### src/rtl/xoodyak_pkg.sv
// xoodyak_pkg: shared opmode/state types and datapath widths for the Xoodyak job sequencer
package xoodyak_pkg;
  localparam int BLK_W = 352;
  localparam int TXT_W = 192;
  localparam int KEY_W = 128;
  typedef enum logic [2:0] {OP_IDLE, OP_KEY, OP_NONCE, OP_ASSOC, OP_ENC, OP_DEC, OP_SQZ, OP_RAT} xood_op_e;
  typedef enum logic [3:0] {S_IDLE, S_KEY, S_NONCE, S_AD_WAIT, S_AD_RUN, S_TX_WAIT, S_TX_RUN, S_SQZ, S_ERR} seq_state_e;
  function automatic logic [4:0] opm(input logic c, input xood_op_e op);
    return {c, 1'b0, op};
  endfunction
endpackage

### src/rtl/xoodyak_watchdog.sv
// xoodyak_watchdog: per-op cycle counter that flags an op running TIMEOUT cycles without finishing
module xoodyak_watchdog #(
  parameter int TIMEOUT = 1024
) (
  input  logic clk,
  input  logic rst,
  input  logic i_load,
  input  logic i_en,
  output logic o_expire
);
  localparam int CW = $clog2(TIMEOUT + 1);
  logic [CW-1:0] r_cnt;
  assign o_expire = r_cnt == CW'(TIMEOUT - 1);
  always_ff @(posedge clk) begin
    if (rst || i_load) r_cnt <= '0;
    else if (i_en && !o_expire) r_cnt <= r_cnt + 1'b1;
  end
endmodule

### src/rtl/xoodyak_sequencer.sv
// xoodyak_sequencer: job-level controller issuing KEY/NONCE/ASSOC*/CRYPT*/SQUEEZE ops to xoodyak_build
module xoodyak_sequencer
  import xoodyak_pkg::*;
#(
  parameter int MAXBLK = 16,
  parameter int TIMEOUT = 1024,
  localparam int W = $clog2(MAXBLK + 1)
) (
  input  logic             eph1,
  input  logic             reset,
  input  logic             start,
  input  logic             job_dec,
  input  logic [KEY_W-1:0] job_key,
  input  logic [KEY_W-1:0] job_nonce,
  input  logic [W-1:0]     job_ad_n,
  input  logic [W-1:0]     job_txt_n,
  input  logic             abort,
  input  logic             blk_valid,
  input  logic [BLK_W-1:0] blk_data,
  output logic             blk_ready,
  output logic [4:0]       core_opmode,
  output logic [BLK_W-1:0] core_data,
  input  logic             core_finished,
  input  logic [TXT_W-1:0] core_textout,
  output logic             txt_valid,
  output logic [TXT_W-1:0] txt_data,
  output logic             tag_valid,
  output logic [KEY_W-1:0] tag,
  output logic             busy,
  output logic             err
);
  seq_state_e r_state;
  logic [KEY_W-1:0] r_key, r_nonce, r_tag;
  logic r_dec, r_busy, r_err, r_txt_valid, r_tag_valid;
  logic [W-1:0] r_ad_n, r_txt_n, r_ad_cnt, r_txt_cnt;
  logic [4:0] r_opmode;
  logic [BLK_W-1:0] r_data;
  logic [TXT_W-1:0] r_txt;
  logic w_run, w_wait, w_expire, w_has_txt;
  seq_state_e w_to_txt;
  logic [4:0] w_op_txt;
  assign w_run = r_state inside {S_KEY, S_NONCE, S_AD_RUN, S_TX_RUN, S_SQZ};
  assign w_wait = r_state inside {S_AD_WAIT, S_TX_WAIT};
  assign w_has_txt = r_txt_n != '0;
  assign w_to_txt = w_has_txt ? S_TX_WAIT : S_SQZ;
  assign w_op_txt = w_has_txt ? 5'd0 : opm(1'b0, OP_SQZ);
  assign blk_ready = w_wait && blk_valid && !abort && !reset;
  assign core_opmode = r_opmode;
  assign core_data = r_data;
  assign txt_valid = r_txt_valid;
  assign txt_data = r_txt;
  assign tag_valid = r_tag_valid;
  assign tag = r_tag;
  assign busy = r_busy;
  assign err = r_err;
  // every finish either issues a new op or leaves the run states, so it restarts the count
  xoodyak_watchdog #(.TIMEOUT(TIMEOUT)) u_wd (
    .clk(eph1), .rst(reset), .i_load(!w_run || core_finished), .i_en(w_run), .o_expire(w_expire)
  );
  always_ff @(posedge eph1) begin
    r_txt_valid <= 1'b0;
    r_tag_valid <= 1'b0;
    if (reset) begin
      r_state <= S_IDLE;
      r_opmode <= '0;
      r_data <= '0;
      r_busy <= 1'b0;
      r_err <= 1'b0;
      r_txt <= '0;
      r_tag <= '0;
      r_key <= '0;
      r_nonce <= '0;
      r_dec <= 1'b0;
      r_ad_n <= '0;
      r_txt_n <= '0;
      r_ad_cnt <= '0;
      r_txt_cnt <= '0;
    end else if (abort && r_busy) begin
      r_state <= S_IDLE;
      r_opmode <= '0;
      r_data <= '0;
      r_busy <= 1'b0;
    end else if (w_run && w_expire && !core_finished) begin
      r_state <= S_ERR;
      r_opmode <= '0;
      r_data <= '0;
      r_busy <= 1'b0;
      r_err <= 1'b1;
    end else begin
      case (r_state)
        S_IDLE: if (start) begin
          r_key <= job_key;
          r_nonce <= job_nonce;
          r_dec <= job_dec;
          r_ad_n <= job_ad_n;
          r_txt_n <= job_txt_n;
          r_ad_cnt <= '0;
          r_txt_cnt <= '0;
          r_err <= 1'b0;
          r_busy <= 1'b1;
          r_state <= S_KEY;
          r_opmode <= opm(1'b0, OP_KEY);
          r_data <= {job_key, 224'h0};
        end
        S_KEY: if (core_finished) begin
          r_state <= S_NONCE;
          r_opmode <= opm(1'b0, OP_NONCE);
          r_data <= {r_nonce, 224'h0};
        end
        S_NONCE: if (core_finished) begin
          r_state <= (r_ad_n != '0) ? S_AD_WAIT : w_to_txt;
          r_opmode <= (r_ad_n != '0) ? 5'd0 : w_op_txt;
          r_data <= '0;
        end
        S_AD_WAIT: if (blk_valid) begin
          r_state <= S_AD_RUN;
          r_opmode <= opm(r_ad_cnt != '0, OP_ASSOC);
          r_data <= blk_data;
          r_ad_cnt <= r_ad_cnt + 1'b1;
        end
        S_AD_RUN: if (core_finished) begin
          r_state <= (r_ad_cnt == r_ad_n) ? w_to_txt : S_AD_WAIT;
          r_opmode <= (r_ad_cnt == r_ad_n) ? w_op_txt : 5'd0;
          r_data <= '0;
        end
        S_TX_WAIT: if (blk_valid) begin
          r_state <= S_TX_RUN;
          r_opmode <= opm(r_txt_cnt != '0, r_dec ? OP_DEC : OP_ENC);
          r_data <= blk_data;
          r_txt_cnt <= r_txt_cnt + 1'b1;
        end
        S_TX_RUN: if (core_finished) begin
          r_txt <= core_textout;
          r_txt_valid <= 1'b1;
          r_state <= (r_txt_cnt == r_txt_n) ? S_SQZ : S_TX_WAIT;
          r_opmode <= (r_txt_cnt == r_txt_n) ? opm(1'b0, OP_SQZ) : 5'd0;
          r_data <= '0;
        end
        S_SQZ: if (core_finished) begin
          r_tag <= core_textout[TXT_W-1:TXT_W-KEY_W];
          r_tag_valid <= 1'b1;
          r_state <= S_IDLE;
          r_opmode <= '0;
          r_busy <= 1'b0;
        end
        default: r_state <= S_IDLE;
      endcase
    end
  end
endmodule

### config.mk
export PLATFORM = ihp-sg13g2
export DESIGN_NAME = xoodyak_sequencer
export DESIGN_NICKNAME = d
export VERILOG_FILES = /design/src/rtl/xoodyak_pkg.sv /design/src/rtl/xoodyak_watchdog.sv /design/src/rtl/xoodyak_sequencer.sv
export SDC_FILE = /design/constraint.sdc
export NUM_CORES = 2
export LEC_CHECK = 0
export ABC_AREA = 1
export CAP_MARGIN = 15
export CORE_AREA = 20 20 492 495
export DETAILED_ROUTE_END_ITERATION = 12
export DIE_AREA = 0 0 512 515
export DONT_BUFFER_PORTS = 1
export GPL_TIMING_DRIVEN = 0
export SYNTH_ARGS = -nofsm -noshare
export SYNTH_HDL_FRONTEND = slang
export SYNTH_HIERARCHICAL = 1
export SYNTH_SLANG_ARGS = --single-unit
### constraint.sdc
create_clock -name eph1 -period 1.7 [get_ports eph1]
set_input_delay 0.34 -clock eph1 [delete_from_list [all_inputs] [get_ports eph1]]
set_output_delay 0.34 -clock eph1 [all_outputs]
set_load 0.05 [all_outputs]
-- Yosys cells after proc, flatten, opt, wreduce, memory -nomap -nowiden
Cells that the tools add are included.
- add/subtract/negate cells: 3
- equal/unequal tests: 28
- muxes and demuxes: 45
- bitwise gates (word level): 4
- reduce and logical (&&, ||, !) cells: 45
- operators by type and width (kind ; count):
    $mux 352 ; 4
    $pmux 352 s4 ; 1
    $mux 5 ; 11
    $pmux 5 s8 ; 1
    $mux 4 ; 9
    $pmux 4 s8 ; 1
    $reduce_bool 5->1 ; 5
    $ne 3x2->1 const B ; 7
    $pmux 5 s2 ; 2
    $mux 3 ; 6
    $eq 4x3->1 const B ; 4
    $ne 2x2->1 const B ; 8
    $reduce_and 8->1 ; 2
    $reduce_and 5->1 ; 3
    $reduce_and 4->1 ; 3
    $reduce_bool 2->1 ; 6
    $add 11x1->11 const B ; 1
    $eq 11x10->1 const B ; 1
    $add 5x1->5 const B ; 2
    $eq 5x5->1 ; 2
    $reduce_and 9->1 ; 1
    $eq 4x2->1 const B ; 2
    $reduce_bool 8->1 ; 1
    $reduce_or 4->1 ; 2
    other kinds (15) ; 40
- register bits: 845
- input port bits: 817
- output and inout port bits: 682
- logic and storage cells: 142

-- Depth between registers and ports, before layout
- depth in word-level cells: 6
- depth in mapped cells: 17
- gate-level depth less buffers: 12

-- Hierarchy
Netlist, hierarchy kept.
- modules (own cells, without submodules) (module ; times used ; cells each ; area each (µm²) ; sequential area each (µm²)):
    xoodyak_sequencer ; 1 ; 4447 ; 74938.3 ; 40807.7
    xoodyak_watchdog ; 1 ; 89 ; 1195.7 ; 538.9

-- Worst setup path after synthesis
No wires, ideal clock.
- path kind: flip-flop to output port
- from: reg r_state[3]
- to: out blk_ready
- arrival: 1.539 ns
- data required time: 1.360 ns
- setup slack: -0.179 ns
- stages on the path, launching flop included: 12
- buffers on the path: 6
- cell sequence: dfrbpq_1 > buf_8 > nor2_2 > buf_8 > nand2b_1 > buf_4 > nand2_2 > buf_8 > inv_4 > buf_8 > buf_1 > nor4_1
- word-level cells in the longest chain between the ends: 5
- elaborated cells between the ends (all ways): 6
- classes of those cells: eq/ne (2); reduce/logical (4)
- RTL lines (item ; line ; RTL):
    from (decl) ; xoodyak_sequencer.sv:32 ; seq_state_e r_state;
    from (signal assigned) ; xoodyak_sequencer.sv:111 ; r_state <= (r_ad_n != '0) ? S_AD_WAIT : w_to_txt;
    from (signal assigned) ; xoodyak_sequencer.sv:122 ; r_state <= (r_ad_cnt == r_ad_n) ? w_to_txt : S_AD_WAIT;
    from (signal assigned) ; xoodyak_sequencer.sv:135 ; r_state <= (r_txt_cnt == r_txt_n) ? S_SQZ : S_TX_WAIT;
    $eq 4x2->1 or $eq 4x3->1 (tied branches) ; xoodyak_sequencer.sv:43 ; assign w_wait = r_state inside {S_AD_WAIT, S_TX_WAIT};
    $reduce_bool 2->1 * ; xoodyak_sequencer.sv:43 ;
    $logic_and 1x1->1 * (3 in a row) ; xoodyak_sequencer.sv:47 ; assign blk_ready = w_wait && blk_valid && !abort && !reset;
    to (decl) ; xoodyak_sequencer.sv:20 ; output logic blk_ready,
Mark *: on every way between the ends. The rest lies on a longest branch, timed or not.

-- Final worst setup path
Ends and elaborated chain as after synthesis.

==> run summary <==
- finished, violations left — status
- max-fanout violations, negative setup slack — violations in the final reports
- 34 — number of distinct library cells after synthesis
- 0 — count of endpoints failing hold in the final timing report
- simple AND/OR/NAND/NOR gates — main combinational cell family by area after synthesis
- 7013 — Final #Nets
- 0.0351 W — switching pwr
- nand2_2 — cell mode on critical path
- 5727 — Inst Count DP
- buf_1 > nor2_2 > nand2_2 > nand2_2 > buf_16 > inv_16 > nor4_2 — cell-by-cell listing of the critical path
- -0.19 ns — reg2reg setup slack
- 0.453 — power share of the sequential group
- 8350 nW — leakage component of the power
- 0.0276 mm² — area of the multi-input gates
- 0.00191 — synthesized-area fraction occupied by xor and xnor cells
- 12900 — Layout fillers
- reg -> out — path type of the worst setup path
- dfrbpq_1 — most used flip-flop cell after synthesis
- 0.264 mm² — die area
- 0.368 — combinational cell fraction of total power
- 0 — portion of netlist area occupied by mux cells
- 4 — CTS HTree Levels
- blk_ready — timing endpoint of the critical path
- 0.0182 ns — worst-case clock skew
- 0 — drt drc
- 1499 — num ports
- r_state[3] — origin of the critical flop-to-flop path
- 2 — hold path cells
- 6.24 — detail-routed via count per cell
- 0.0761 mm² — combined area of all synthesized cells
- 0.543 — sequential element share of the synthesized area
- 430 — setup violation total in the final timing report
- 24 — initial antenna violation count
- 1.58 ns — Worst Path Arrival
- 0 — overflow left after global routing
- 1.36 ns — required time at the worst-slack endpoint
- 0.221 mm² — core region area
- buf_16 — root buffer cell
- tiehi, dfrbpq_1, a21oi_1 — commonest cells after routing, fill and taps aside
- 3 — maximum clock path buffer count
- tiehi — leading cell type in the layout, fill and taps excluded
- 0.736 ns — worst slew pin tran
- 38700 — Via Count
- 0 — final max-slew violation count
- 0.03 ns — Worst-path clk slew
- 2 — largest fanout on the critical path
- 4 — yosys synthesis warning count
- 3073 — violation count after the first detailed-route iteration
- 16.8 µm² — syn avg cell area
- 844 — synthesized flop and latch total
- 0 — tapcells inserted
- 515 µm — Die Height
- 36600 — via count of the first global-routing pass
- 0.0619 W — internal power contribution
- 0 — DRT antenna net count
- 3 — combined buffer and inverter count along the critical path
- 0.196 — simple logic cell fraction of the synthesized area
- 844 — clock sink count
- 0.543 — top-area cell type share of the netlist area
- 979 mW/mm² — ratio of total power to cell area
- 520 MHz — maximum clock frequency
- 0.158 — area fraction in compound gates after synthesis
- r_state[3] — Worst Setup SP
- in -> reg — class of the tightest hold or removal check
- 1 — number of max-fanout violations in the final report
- 0.344 — starting density of the core
- 0.55 ns — Largest stage delay, worst path
- 304000 µm — overall routed net length
- -0.223 ns — post-route setup slack
- 4536 — number of cells produced by synthesis
- 0.38 ns — clock insertion delay at the later pin of the skew report
- 123 — number of clock buffers inserted by TritonCTS
- 124 — Core Rows
- 7 — WP depth
- 0.745 — GPL Wtd Cong
- 0.362 — Switching Fraction
- 0.0414 mm² — storage element area
- 13 — Reg2Reg Depth
- 512 µm — Die Width
- simple AND/OR/NAND/NOR gates — family with the most delay on the worst path
- 392000 µm — wire length of the first global-routing pass
- 0 — count of input and output buffers
- built — TritonCTS clock tree
- dfrbpq_1, a21oi_1, o21ai_1 — largest cells by area after synthesis
- nor4_2 — Crit-path slowest cell
- 0.200 — share of layout cells above drive strength 1
- output port — element type at the critical path end
- 5 — number of detailed-route iterations in the first pass
- 1.13 — share of the clock period used by the worst path after layout
- dfrbpq_1 — Synth area leader
- 6210 — number of standard cells in the layout, taps in and fillers out
- flip-flop — startpoint kind of the worst setup timing path
- 0 — number of violations of the max-capacitance limit
- 259000 µm — Detail Placement HPWL
- 30.0% — growth of design area from synthesis to finish
- 17 — pin count of the biggest net entering global routing
- true — setup repair after global routing missed its margin
- 1.92 ns — minimum period implied by the final worst setup slack
- 0.143 — Global Route Usage Sum
- 49.0 µm — DR WL/cell
- 0.706 — Max transition margin
- 0.110 ns — final hold slack
- 0.179 — proportion of power drawn by the clock network
- txt_data[179] — destination of the worst register-to-register timing path
- 22.8 mV — IR Drop Worst-Case VDD
==> per-layer routing <==
| layer | wire [µm] | part of all wire | vias to the layer above | track usage |
|---|---|---|---|---|
| Metal1 | - | - | 18000 | - |
| Metal2 | 147000 | 0.48 | 18700 | 0.332 |
| Metal3 | 139000 | 0.46 | 1922 | 0.237 |
| Metal4 | 16700 | 0.055 | 128 | 0.00957 |
| Metal5 | 1700 | 0.0056 | - | 0.00112 |
==> stage by stage <==
stage	setup TNS [ns]	setup WS [ns]	utilization	power, W	cell area (µm²)
finish	-14.55	-0.223	0.448	0.0969	99000
global route	-73.15	-0.457	0.448	0.100	99000
CTS	-70.09	-0.734	0.437	0.0928	96600
detailed placement	-632.07	-1.33	0.383	0.0739	84800
global placement	-55.01	-0.447	0.372	0.0712	82300
floorplan	0	0.108	-	0.0633	82300
==> kinds of logic (layout without fill, tap and decap cells) <==
group                     Yosys count  count (layout)
buffers and inverters             872            1697
xor gates and xnor gates           10              10
DFF                               844             844
other                               3             852
and+or+nand+nor                  1479            1479
AOI/OAI and AO/OA                1328            1328
==> cell usage after synthesis (7+ instances only) <==
master,instances
nand2b_2,42
xnor2_1,8
buf_8,83
dfrbpq_1,844
buf_16,7
nand2b_1,88
nor2_1,297
inv_1,493
nor3_1,20
nor2b_1,241
nor3_2,232
buf_1,113
o21ai_1,598
nand3_1,151
buf_2,120
nor2_2,213
a21oi_1,727
buf_4,51
nand2_1,175
nand2_2,13
==> flip-flops by register name, summed over array words and instances (netlist names), 4 cells and up <==
register     flops
core_data      352
core_opmode      4
r_ad_cnt         5
r_ad_n           5
r_nonce        128
r_state          4
r_txt_cnt        5
r_txt_n          5
tag            128
txt_data       192
u_wd/r_cnt      11
==> power by group through the flow <==
stage	Sequential (W)	Clock, W	Combinational [W]
floorplan	0.0420	0	0.0213
global placement	0.0442	0	0.0270
detailed placement	0.0442	0	0.0297
CTS	0.0440	0.0174	0.0315
global route	0.0443	0.0180	0.0382
finish	0.0440	0.0174	0.0356
==> repair_timing <==
action / 4_1_cts / 5_1_grt
gates resized for setup: 217 / 392
setup buffers: 31 / 28
endpoints found under the hold margin: 335 / 6
pin swaps: 7 / 25
endpoints found under the setup margin: 825 / 755
hold buffers: 287 / 6
==> final cells by class <==
type                    instances  area share
flip-flops and latches        844       0.418
clock buffers                 129      0.0591
multi-input cells            2817       0.279
tie cells                     845      0.0619
inverters                     498      0.0279
clock inverters                 3    0.000183
plain buffers                 368      0.0535
diodes                          7    0.000385
repair buffers                699       0.100
==> worst min path at each step <==
stage                     startpoint       endpoint  slack, ns
finish                  job_nonce[9]     r_nonce[9]       0.11
global route            blk_data[18]  core_data[18]      0.001
CTS                 core_textout[35]   txt_data[35]     0.0003
detailed placement       r_nonce[68]    r_nonce[68]       0.29
global placement         r_nonce[85]    r_nonce[85]       0.28
floorplan                      r_dec          r_dec       0.27
No activity file was read; power rests on OpenSTA's default activity.
